--- config.mk ---
export PLATFORM = ihp-sg13g2
export DESIGN_NAME = qm_out_sched
export DESIGN_NICKNAME = d
export VERILOG_FILES = /design/src/rtl/qm_out_sched.sv
export SDC_FILE = /design/constraint.sdc
export NUM_CORES = 1
export LEC_CHECK = 0
export BUFFER_PORTS_ARGS = -buffer_cell sg13g2_buf_2
export CORE_UTILIZATION = 57
export DETAILED_ROUTE_END_ITERATION = 8
export PLACE_DENSITY_LB_ADDON = 0.1
export RECOVER_POWER = 25
export SYNTH_ARGS = -nofsm -noshare
export SYNTH_HDL_FRONTEND = slang
export SYNTH_SLANG_ARGS = --single-unit
--- constraint.sdc ---
create_clock -name clk -period 2.8 [get_ports clk]
set_input_delay 0.28 -clock clk [delete_from_list [all_inputs] [get_ports clk]]
set_output_delay 0.28 -clock clk [all_outputs]
set_load 0.05 [all_outputs]
--- src/rtl/qm_out_sched.sv ---
// qm_out_sched: egress scheduler for NUM_Q queue managers sharing one port.
//
// Round-robin arbitration over queues that hold a complete frame (pointer
// FIFO not empty) and are enabled. The winner's length word is popped,
// then exactly that many bytes are read from its data FIFO. The bytes are
// re-emitted as a framed stream (sof/dv/eof). A frame, once granted, always
// runs to completion; IFG idle cycles follow each frame.
//
// Ports:
//   clk, rstn        clock, asynchronous active-low reset
//   q_en             per-queue eligibility, sampled in IDLE only
//   ptr_fifo_empty   per-queue pointer FIFO empty
//   ptr_fifo_rd      one-hot single-cycle pointer FIFO pop
//   ptr_fifo_dout    16 bits per queue, [11:0] = frame byte count
//   data_fifo_rd     one-hot data FIFO pop
//   data_fifo_dout   8 bits per queue
//   out_bp           egress backpressure, sampled in IDLE only
//   out_sof/eof/dv   frame markers and byte valid
//   out_data         frame byte
//   out_port         queue currently (or last) served
//   busy             high whenever the scheduler is not idle
//   zero_len         one-cycle pulse when a popped length word is 0

// Per-queue slice: request qualification and the one-hot read-back mux leg.
module qm_out_sched_lane (
    input  logic        empty,
    input  logic        en,
    input  logic        sel,
    input  logic [15:0] ptr_word,
    input  logic [7:0]  data_byte,
    output logic        req,
    output logic [11:0] len_sel,
    output logic [7:0]  byte_sel
);
    // Upper nibble of the length word carries nothing we use.
    logic unused_hi;
    assign unused_hi = ^ptr_word[15:12];

    assign req      = ~empty & en;
    assign len_sel  = sel ? ptr_word[11:0] : 12'd0;
    assign byte_sel = sel ? data_byte : 8'd0;
endmodule

module qm_out_sched #(
    parameter int NUM_Q = 4,
    parameter int QW    = 3,
    parameter int IFG   = 12
) (
    input  logic                 clk,
    input  logic                 rstn,
    input  logic [NUM_Q-1:0]     q_en,
    input  logic [NUM_Q-1:0]     ptr_fifo_empty,
    output logic [NUM_Q-1:0]     ptr_fifo_rd,
    input  logic [16*NUM_Q-1:0]  ptr_fifo_dout,
    output logic [NUM_Q-1:0]     data_fifo_rd,
    input  logic [8*NUM_Q-1:0]   data_fifo_dout,
    input  logic                 out_bp,
    output logic                 out_sof,
    output logic                 out_eof,
    output logic                 out_dv,
    output logic [7:0]           out_data,
    output logic [QW-1:0]        out_port,
    output logic                 busy,
    output logic                 zero_len
);
    // Gap counter holds IFG-1 down to 0.
    localparam int GW = (IFG > 1) ? $clog2(IFG) : 1;

    typedef enum logic [2:0] {
        S_IDLE,
        S_PTR,
        S_LEN,
        S_DATA,
        S_TAIL,
        S_GAP
    } state_t;

    state_t                  state, state_n;
    logic [QW-1:0]           last_q;
    logic [QW-1:0]           grant;
    logic                    grant_vld;
    int                      rr_idx;
    logic [NUM_Q-1:0]        req;
    logic [NUM_Q-1:0]        sel;
    logic [NUM_Q-1:0][11:0]  lane_len;
    logic [NUM_Q-1:0][7:0]   lane_byte;
    logic [11:0]             len_in;
    logic [7:0]              byte_in;
    logic [11:0]             len_q;
    logic [11:0]             rem;
    logic                    tail_cnt;
    logic [GW-1:0]           gap_cnt;
    // vld_pipe[0] mirrors data_fifo_rd, [1] is FIFO dout valid, [2] is out_dv.
    logic [2:0]              vld_pipe;
    logic                    sof_tag, eof_tag;
    logic                    sof_d1, eof_d1;

    // Lanes: request qualification and a one-hot mux keyed by out_port,
    // which is stable for the whole frame.
    for (genvar i = 0; i < NUM_Q; i++) begin : g_lane
        assign sel[i] = (out_port == QW'(i));
        qm_out_sched_lane u_lane (
            .empty     (ptr_fifo_empty[i]),
            .en        (q_en[i]),
            .sel       (sel[i]),
            .ptr_word  (ptr_fifo_dout[16*i +: 16]),
            .data_byte (data_fifo_dout[8*i +: 8]),
            .req       (req[i]),
            .len_sel   (lane_len[i]),
            .byte_sel  (lane_byte[i])
        );
    end

    always_comb begin
        len_in  = '0;
        byte_in = '0;
        for (int i = 0; i < NUM_Q; i++) begin
            len_in  = len_in | lane_len[i];
            byte_in = byte_in | lane_byte[i];
        end
    end

    // Round-robin search from last_q+1. Walking from the farthest candidate
    // to the nearest lets the nearest requester overwrite the others.
    always_comb begin
        grant     = last_q;
        grant_vld = 1'b0;
        rr_idx    = 0;
        for (int k = NUM_Q; k >= 1; k--) begin
            rr_idx = int'(last_q) + k;
            if (rr_idx >= NUM_Q) rr_idx = rr_idx - NUM_Q;
            if (req[rr_idx]) begin
                grant     = QW'(rr_idx);
                grant_vld = 1'b1;
            end
        end
    end

    always_comb begin
        state_n = state;
        case (state)
            S_IDLE: if (!out_bp && grant_vld) state_n = S_PTR;
            S_PTR:  state_n = S_LEN;
            S_LEN: begin
                if (len_in == 12'd0) state_n = (IFG == 0) ? S_IDLE : S_GAP;
                else                 state_n = S_DATA;
            end
            S_DATA: if (rem == 12'd1) state_n = S_TAIL;
            // Two cycles let the last byte clear the FIFO and output stages.
            S_TAIL: if (tail_cnt) state_n = (IFG == 0) ? S_IDLE : S_GAP;
            S_GAP:  if (gap_cnt == '0) state_n = S_IDLE;
            default: state_n = S_IDLE;
        endcase
    end

    assign sof_tag = (state == S_DATA) && (rem == len_q);
    assign eof_tag = (state == S_DATA) && (rem == 12'd1);

    always_ff @(posedge clk or negedge rstn) begin
        if (!rstn) begin
            state        <= S_IDLE;
            last_q       <= QW'(NUM_Q - 1);
            out_port     <= '0;
            ptr_fifo_rd  <= '0;
            data_fifo_rd <= '0;
            len_q        <= '0;
            rem          <= '0;
            tail_cnt     <= 1'b0;
            gap_cnt      <= '0;
            zero_len     <= 1'b0;
            busy         <= 1'b0;
        end else begin
            state       <= state_n;
            busy        <= (state_n != S_IDLE);
            ptr_fifo_rd <= '0;
            zero_len    <= 1'b0;
            case (state)
                S_IDLE: begin
                    if (state_n == S_PTR) begin
                        out_port    <= grant;
                        ptr_fifo_rd <= NUM_Q'(1) << grant;
                    end
                end
                S_LEN: begin
                    len_q <= len_in;
                    rem   <= len_in;
                    if (len_in == 12'd0) begin
                        zero_len <= 1'b1;
                        last_q   <= out_port;
                        gap_cnt  <= GW'(IFG - 1);
                    end else begin
                        data_fifo_rd <= sel;
                    end
                end
                S_DATA: begin
                    rem <= rem - 12'd1;
                    if (rem == 12'd1) begin
                        data_fifo_rd <= '0;
                        tail_cnt     <= 1'b0;
                    end
                end
                S_TAIL: begin
                    tail_cnt <= 1'b1;
                    if (tail_cnt) begin
                        last_q  <= out_port;
                        gap_cnt <= GW'(IFG - 1);
                    end
                end
                S_GAP: gap_cnt <= gap_cnt - GW'(1);
                default: ;
            endcase
        end
    end

    // Output pipeline: FIFO read -> FIFO dout -> registered output byte.
    always_ff @(posedge clk or negedge rstn) begin
        if (!rstn) begin
            vld_pipe <= '0;
            sof_d1   <= 1'b0;
            eof_d1   <= 1'b0;
            out_sof  <= 1'b0;
            out_eof  <= 1'b0;
            out_data <= '0;
        end else begin
            vld_pipe <= {vld_pipe[1:0], (state_n == S_DATA)};
            sof_d1   <= sof_tag;
            eof_d1   <= eof_tag;
            out_sof  <= sof_d1;
            out_eof  <= eof_d1;
            out_data <= vld_pipe[1] ? byte_in : 8'd0;
        end
    end

    assign out_dv = vld_pipe[2];
endmodule

==> impl_results.md, run 1 <==
- Vias in the first global route: 3326
- LEAKAGE: 258 nW
- Initial antenna violation count: 0
- Clock tree buffer depth: 2
- Max-fanout violation count: 1
- Worst EP arrival: 2210 ps
- Placer Congestion: 0.577
- Max frequency: 500 MHz
- Min Tclk post-route: 2000 ps
- Setup TNS: 0 ps
- Flop2flop setup slack: 800 ps
- Hold Violations, Final: 0
- Placed inst area: 7700 um2
- Final nets: 630
- Core area: 11500 um2
- Crit path max fanout: 7
- Distinct cells, synth: 30
- Hold_buf cts: 0
- Mapped Cells: 394
- Hold Startpoint: eof_d1$_DFF_PN0_
- Clk sink count: 63
- Htree depth: 4
- Largest net degree at the start of global routing: 17
- Most common cell after layout, fill and taps aside: buf_2
- Pwr dens: 511 nW/um2
- Rel. slew slack: 84.9%
- Setup violations, final: 0
- First-pass GRT wire length: 22.2 mm
- Cell depth of the worst flop-to-flop path: 7
- RSZ-0062 raised after global routing: no
- Via density: 6.44
- Vias: 3364
- Drt drc: 0
- Root Buffer: buf_4
- Worst setup EP type: flop
- Layout fillers: 573
- Net count after synthesis: 501
- Critical Path RT: 3010 ps
- Reg clk slew, reported paths: 30 ps
- VDD IR-drop max: 0.0112 V
- # port buffers: 114
- All-layer global routing usage: 9.80%
- Mapped cell area: 6750 um2
- Area Growth Syn to Fin: 20.0%
- Cts repair resizes: 0
- FF-to-FF End: last_q[0]$_DFFE_PN1P_
- R2R Path Start: out_port[0]$_DFFE_PN0P_
- Die W: 144 um
- Clock skew: 2.37 ps
- Clock Latency Late Sink: 330 ps
- DRT Pass-1 Iters: 4
- Type of the worst setup path: flop to flop
- Run status: complete, but fails checks
- Starting Density: 58.8%
- Failing checks: max-fanout violations
- DRT antenna net count: 0
- CP endpoint: last_q[0]$_DFFE_PN1P_
- Post-route cell area: 8100 um2
- CTS tree: built
- Row count: 28
- Total die area: 20700 um2
- Max Cap Violations: 0
- Syn Area/Cell: 17.1 um2
- DP HPWL: 11.8 mm
- Drt wl/cell: 27.8 um
- Worst Setup SP: out_port[0]$_DFFE_PN0P_
- CTS Buf Count: 17
- Tightest Hold Check Type: flop to flop
- Post-synthesis sequential area ratio: 45.7%
- Initial DRC count: 214
- Yosys reg bits: 63
- Startpoint types: flop
- Final worst path period share: 71.5%
- Final WL: 14.5 mm
- Worst slew pin tran: 379 ps
- Io pins: 131
- Chip height: 144 um
- Share of cells above drive strength 1: 25.7%
- Grt ovf: 0
- YS warnings: 1
- Slew Limit Fails: 0
- Commonest cells after routing, fill and taps aside: 113 x buf_2, 63 x dfrbpq_1, 33 x o21ai_1
- # diodes: 0
- Inserted tap cell count: 0
- Post-CTS Setup Bufs: 0
logic make-up (layout without fill, tap and decap cells):
kind of cell / Yosys count / after routing / synth area share, %
and+or+nand+nor: 141 / 141 / 18.9
AOI/OAI and AO/OA: 78 / 78 / 11.9
DFF: 63 / 63 / 45.7
buffers and inverters: 60 / 188 / 6.58
muxes: 40 / 40 / 14.3
xor gates and xnor gates: 12 / 12 / 2.58
cells in the mapped netlist (all sizes together):
cell type  number  area share [%]
nand2b          8             1.1
nand4           6            0.97
nand3          14             1.9
a221oi          7             1.5
or4             4            0.86
mux2           28             7.5
nor2b          14             1.9
buf            35             4.5
and2           10             1.3
o21ai          33             4.4
dfrbpq         63              46
xnor2          12             2.6
a22oi          19             3.1
a21o            7             1.3
and4            1            0.22
nand2          31             3.4
or3             1            0.19
nor4            6             1.3
nor2           24             2.6
nor3           17             2.3
a21oi          12             1.6
inv            25             2.0
nand3b          5            0.94
mux4           12             6.8
where the power goes:
| group | switching, mW | total, mW | internal [mW] |
|---|---|---|---|
| Sequential | 0.215 | 1.92 | 1.70 |
| Combinational | 0.855 | 1.55 | 0.698 |
| Clock | 0.238 | 0.668 | 0.430 |
| Total | 1.31 | 4.14 | 2.83 |
worst max-delay path: stages (launching register included):
cell and delay, ps:
dfrbpq_1 350, buf_1 260, buf_1 170, mux4_1 200
nor4_2 160, nand4_1 210, o21ai_1 310, mux2_1 220
sequential cells by signal (all words and copies together) (netlist names):
name          count
busy              1
data_fifo_rd      4
eof_d1            1
gap_cnt           4
last_q            3
len_q            12
out_data          8
out_eof           1
out_port          3
out_sof           1
ptr_fifo_rd       4
rem              12
sof_d1            1
state             3
tail_cnt          1
vld_pipe          3
zero_len          1
per-layer routing:
layer / vias to the layer above / track usage [%] / wire (um)
Metal1: 1718 / - / -
Metal2: 1518 / 27.2 / 7930
Metal3: 128 / 13.6 / 5800
Metal4: 0 / 0 / 802
Metal5: - / 0 / 0
final cells by class:
type	count	area [um2]	share of cell area (%)
Inverter	25	138	1.70
Multi-Input combinational cell	271	3220	39.8
Timing Repair Buffer	145	1260	15.5
Clock inverter	1	5.44	0.0672
Sequential cell	63	3090	38.1
Clock buffer	17	392	4.84
through the flow:
step           hold slack (ps)  utilization [%]  worst slack, ps  power [mW]  instances
3_3_place_gp               186             67.1              859        3.43        504
4_1_cts                    168             70.6              794        4.15        522
5_1_grt                    202             70.5              650        4.36        522
2_1_floorplan              184                -             1200        3.11        394
3_5_place_dp               185             67.1              814        3.47        504
6_report                   194             70.5              799        4.14        522
how the worst min path moves through the flow:
stage | slack [ps] | endpoint | depth (start not counted)
2_1_floorplan | 180 | out_eof$_DFF_PN0_ | 0
3_3_place_gp | 190 | vld_pipe[1]$_DFF_PN0_ | 0
3_5_place_dp | 190 | out_eof$_DFF_PN0_ | 0
4_1_cts | 170 | vld_pipe[2]$_DFF_PN0_ | 1
5_1_grt | 200 | vld_pipe[2]$_DFF_PN0_ | 0
6_report | 190 | out_eof$_DFF_PN0_ | 0
No activity file was read; power rests on OpenSTA's default activity.
==> run 2, diff against run 1 <==
- CORE_UTILIZATION: 57 -> 53
- clock period: 2.8 -> 2.09 ns (I/O delays scaled with it)
==> impl_results.md, run 2 (synthesis results as in run 1) <==
- Clock skew: 4.04 ps
- Hold_buf cts: 0
- # diodes: 0
- Cell depth of the worst flop-to-flop path: 6
- Commonest cells after routing, fill and taps aside: 114 x buf_2, 63 x dfrbpq_1, 33 x o21ai_1, 33 x buf_1, 30 x nand2_1
- Most common cell after layout, fill and taps aside: buf_2
- Reg clk slew, reported paths: 30 ps
- Area Growth Syn to Fin: 20.2%
- Drt drc: 0
- Hold Violations, Final: 0
- Share of cells above drive strength 1: 25.8%
- Initial DRC count: 231
- DRT antenna net count: 0
- Chip height: 148 um
- DP HPWL: 12.0 mm
- Rel. slew slack: 81.9%
- Non-Filler Instances: 524
- Worst slew pin tran: 454 ps
- First-pass GRT wire length: 23.1 mm
- Starting Density: 54.8%
- Vias in the first global route: 3390
- Min Tclk post-route: 1810 ps
- GRT busiest layer: Metal2
- Drt wl/cell: 28.3 um
- Max-fanout violation count: 1
- Max frequency: 553 MHz
- CTS tree: built
- Run status: complete, but fails checks
- Placed instance count: 506
- Flop2flop setup slack: 280 ps
- Final worst path period share: 86.5%
- FF-to-FF End: last_q[0]$_DFFE_PN1P_
- Grt ovf: 0
- Post-CTS Setup Bufs: 0
- Type of the worst setup path: flop to flop
- Worst setup EP type: flop
- Critical Path RT: 2300 ps
- Metal3 Use GR: 12.9%
- RSZ-0062 raised after global routing: no
- Metal2 Resource Use GR: 26.8%
- Worst EP arrival: 2020 ps
- Die W: 148 um
- Slew Limit Fails: 0
- Initial antenna violation count: 0
- Layout fillers: 617
- Inserted tap cell count: 0
- LEAKAGE: 314 nW
- Io pins: 131
- Largest regs: len_q x12, rem x12, out_data x8
- Via density: 6.35
- Pwr dens: 684 nW/um2
- Clock Latency Late Sink: 330 ps
- DRT Pass-1 Iters: 4
- VDD IR-drop max: 0.00668 V
- Largest net degree at the start of global routing: 17
- Row count: 29
- Crit path max fanout: 7
- Htree depth: 4
- Setup violations, final: 0
- Placer Congestion: 0.508
- All-layer global routing usage: 9.52%
- Startpoint types: flop
- CTS Buf Count: 17
- Core area: 12300 um2
- Max Cap Violations: 0
- Tightest Hold Check Type: input port to asynchronous set/reset pin
- Root Buffer: buf_4
- Total die area: 21900 um2
- Clock tree buffer depth: 2
- Clk sink count: 63
- Final WL: 14.8 mm
- Failing checks: max-fanout violations
- Vias: 3329
- Setup TNS: 0 ps
- Cts repair resizes: 0
- R2R Path Start: out_port[0]$_DFFE_PN0P_
- Global-route track usage on Metal4: 0%
- Final nets: 632
- # port buffers: 114
## run 2: worst max-delay path, stage by stage (launching register included)
cell and delay, ps:
dfrbpq_1 350, buf_1 240, mux4_1 210, nor4_2 180, nand4_1 200, o21ai_1 290, mux2_1 220
## run 2: metrics by stage
stage	hold WS (ps)	cell area [um2]	power, mW	setup slack, ps	util, %
2_1_floorplan	184	6750	4.16	488	-
3_3_place_gp	185	7720	4.61	307	62.7
3_5_place_dp	186	7720	4.65	287	62.7
4_1_cts	77.7	8120	5.57	258	65.9
5_1_grt	140	8120	5.87	89.9	65.9
6_report	131	8120	5.55	282	65.9
## run 2: worst max-delay path by stage
| stage | cells past startpoint | slack (ps) | startpoint | end |
|---|---|---|---|---|
| final | 6 | 280 | out_port[0]$_DFFE_PN0P_ | last_q[0]$_DFFE_PN1P_ |
| after global routing | 6 | 90 | out_port[0]$_DFFE_PN0P_ | last_q[0]$_DFFE_PN1P_ |
| after CTS | 6 | 260 | out_port[0]$_DFFE_PN0P_ | last_q[0]$_DFFE_PN1P_ |
| after global placement | 6 | 310 | out_port[0]$_DFFE_PN0P_ | last_q[0]$_DFFE_PN1P_ |
| after floorplan | 6 | 490 | out_port[1]$_DFFE_PN0P_ | last_q[1]$_DFFE_PN1P_ |
| after detailed placement | 6 | 290 | out_port[0]$_DFFE_PN0P_ | last_q[1]$_DFFE_PN1P_ |
## run 2: report_power, final
group | switching, mW | internal [mW] | total, mW
clock | 0.329 | 0.576 | 0.906
combinational | 1.15 | 0.938 | 2.08
sequential | 0.286 | 2.28 | 2.57
## run 2: area by class of cell
type                    count  area, um2  area share (%)
repair buffers            147       1270            15.7
clock buffers              17        392            4.83
clock inverters             1       5.44          0.0671
multi-input cells         271       3220            39.7
inverters                  25        138            1.70
flip-flops and latches     63       3090            38.0
## run 2: metal layers
metal	vias up	wire length, um	share of wire (%)
Metal4	0	649	4.4
Metal3	102	5730	39
Metal2	1517	8460	57
Metal1	1710	-	-
Metal5	-	0	0
==> run 3, diff against run 2 <==
- HOLD_SLACK_MARGIN: not set -> 0.08
- SYNTH_HIERARCHICAL: not set -> 1
==> impl_results.md, run 3 <==
- LEAKAGE: 304 nW
- RSZ-0062 raised after global routing: no
- Post-synthesis simple-gate area fraction: 34.3%
- Vias: 3481
- DRT Pass-1 Iters: 4
- Clock skew: 6.53 ps
- Clock tree buffer depth: 2
- Main combinational cell family by area after synthesis: simple AND/OR/NAND/NOR gates
- All-layer global routing usage: 9.27%
- Type of the worst setup path: flop to flop
- Hold_buf cts: 0
- Initial DRC count: 233
- Run status: complete, but fails checks
- CTS Buf Count: 17
- VDD IR-drop max: 0.00529 V
- Min Tclk post-route: 1870 ps
- Starting Density: 54.9%
- Largest regs: len_q x12, rem x12, out_data x8
- Yosys reg bits: 63
- Layout fillers: 603
- Final nets: 687
- Top sig layer: Metal5
- Die W: 148 um
- Mapped Cells: 415
- R2R Path Start: out_port[1]$_DFFE_PN0P_
- Area of the multi-input gates: 3330 um2
- Drt wl/cell: 25.6 um
- DRT antenna net count: 0
- CP top delay family: simple AND/OR/NAND/NOR gates
- Reg clk slew, reported paths: 30 ps
- Worst setup margin: 221 ps
- CP max-delay cell: nor4_2
- Largest net degree at the start of global routing: 17
- Post-synthesis sequential area ratio: 45.6%
- Root Buffer: buf_4
- Io pins: 131
- Max Cap Violations: 0
- Initial antenna violation count: 0
- Clock Latency Late Sink: 330 ps
- Post-synth top flop: dfrbpq_1
- Yosys top cell area share: 45.6%
- Post-route cell area: 8310 um2
- Max frequency: 535 MHz
- First-pass GRT wire length: 22.7 mm
- Share of cells above drive strength 1: 26.9%
- Leading area contributor after synthesis: dfrbpq_1
- Post-synthesis compound-gate area fraction: 10.3%
- Tightest Hold Check Type: input port to flop
- Total die area: 21900 um2
- Htree depth: 4
- Chip height: 148 um
- Clk sink count: 63
- Hold Startpoint: data_fifo_dout[12]
- Vias in the first global route: 3526
- Commonest cells post-synth: 84 x and2_1, 63 x dfrbpq_1, 41 x nor2_1, 22 x nor2b_1, 21 x a21oi_1
- Worst setup EP type: flop
- Flop2flop setup slack: 220 ps
- Setup violations, final: 0
- Commonest cells after routing, fill and taps aside: 120 x buf_2, 84 x and2_1, 63 x dfrbpq_1
- Most common cell after layout, fill and taps aside: buf_2
- Final WL: 14.8 mm
- Startpoint types: flop
- Net count after synthesis: 522
- Crit path max fanout: 8
- Syn Area/Cell: 16.3 um2
- Row count: 29
- Detail Route Metal3 WL: 6.59 mm
- Pwr dens: 603 nW/um2
- Inserted tap cell count: 0
- # port buffers: 114
- Drt drc: 0
- Final worst path period share: 89.4%
- Post-place setup slack: 160 ps
- Failing checks: max-fanout violations
- Max-fanout violation count: 1
- Placed inst area: 7840 um2
- # diodes: 0
- Area Growth Syn to Fin: 22.8%
- Worst Setup SP: out_port[1]$_DFFE_PN0P_
- Grt ovf: 0
- Placer Congestion: 0.569
- Slew Limit Fails: 0
- CTS tree: built
- Worst slew pin tran: 358 ps
- Routed Metal4 length: 528 um
- Critical path buffers and inverters: 5
- Cts repair resizes: 0
- Routed length on Metal2: 7.73 mm
- Rel. slew slack: 85.7%
- Mapped cell area: 6760 um2
- Count leader, synth: and2_1
- Xor and xnor area share after synthesis: 2.58%
- DP HPWL: 11.9 mm
- Core area: 12300 um2
- Setup TNS: 0 ps
- Critical Path Max Stage Delay: 240 ps
- Crit path cell chain: inv_1 -> nor3_1 -> buf_2 -> buf_1 -> and2_1 -> nor4_2 -> nand4_1 -> buf_1 -> nor4_2 -> nor2b_2 -> buf_2 -> mux2_1
- YS warnings: 7
- Reg area: 3090 um2
- Critical Path RT: 2300 ps
- Distinct cells, synth: 32
- Hold Violations, Final: 0
- Worst EP arrival: 2080 ps
- Multiplexer area fraction after synthesis: 2.15%
- Synth top area cells: dfrbpq_1 46%, and2_1 11%, nor4_2 4.5%
- Via density: 6.01
run 3: cell types whose count changed after synthesis, moves of 12 or more:
cell / change
nand2_1: -16
mux2_1: -20
o21ai_1: -14
and2_1: +74
nor4_2: +12
inv_1: -13
buf_1: -17
mux4_1: -12
nor2_1: +17
a22oi_1: -14
run 3: final timing paths:
check                                         to  cells past startpoint
max                        last_q[2]$_DFFE_PN0P_                     12
min                        out_data[4]$_DFF_PN0_                      4
max reg2reg                last_q[2]$_DFFE_PN0P_                     12
min reg2reg                vld_pipe[1]$_DFF_PN0_                      0
max in group asynchronous     rem[0]$_DFFE_PN0P_                      3
min in group asynchronous  out_data[6]$_DFF_PN0_                      1
run 3: worst reg2reg max path, stage delays in order (launching register included):
cell,delay (ps)
dfrbpq_1,200
inv_1,90
nor3_1,60
buf_2,130
buf_1,120
and2_1,90
nor4_2,240
nand4_1,150
buf_1,120
nor4_2,210
nor2b_2,90
buf_2,120
mux2_1,150
run 3: logic make-up (layout without fill, tap and decap cells):
group | count (synthesis) | in the layout
compound gates | 65 | 65
flops | 63 | 63
buf+inv | 31 | 195
simple gates | 236 | 236
xor+xnor | 12 | 12
mux | 8 | 8
run 3: area by class of cell:
cell class,count,area share (%)
sequential,63,37.2
inverter,11,0.721
clock buffer,17,4.72
clock inverter,1,0.0655
multi-input combinational,321,40.1
timing repair buffer,166,17.2
run 3: report_power, final:
| part | switching, mW | internal (mW) |
|---|---|---|
| Sequential | 0.215 | 2.14 |
| Clock | 0.324 | 0.577 |
| Combinational | 1.00 | 0.755 |
run 3: metal layers:
layer,vias to the layer above,track usage (%)
Metal3,95,15.1
Metal5,-,0
Metal1,1830,-
Metal4,2,0
Metal2,1554,22.8
run 3: through the flow:
stage	util, %	power, mW	instances	hold WS, ps
floorplan	-	3.70	415	184
global route	67.5	5.31	579	131
finish	67.5	5.01	579	148
CTS	66.9	5.02	571	124
global placement	63.7	4.07	553	184
detailed placement	63.7	4.11	553	185
run 3: repair_timing:
| item | CTS | global route |
|---|---|---|
| endpoints found under the hold margin | 0 | 0 |
| endpoints found under the setup margin | 0 | 2 |
| setup buffers | 0 | 8 |
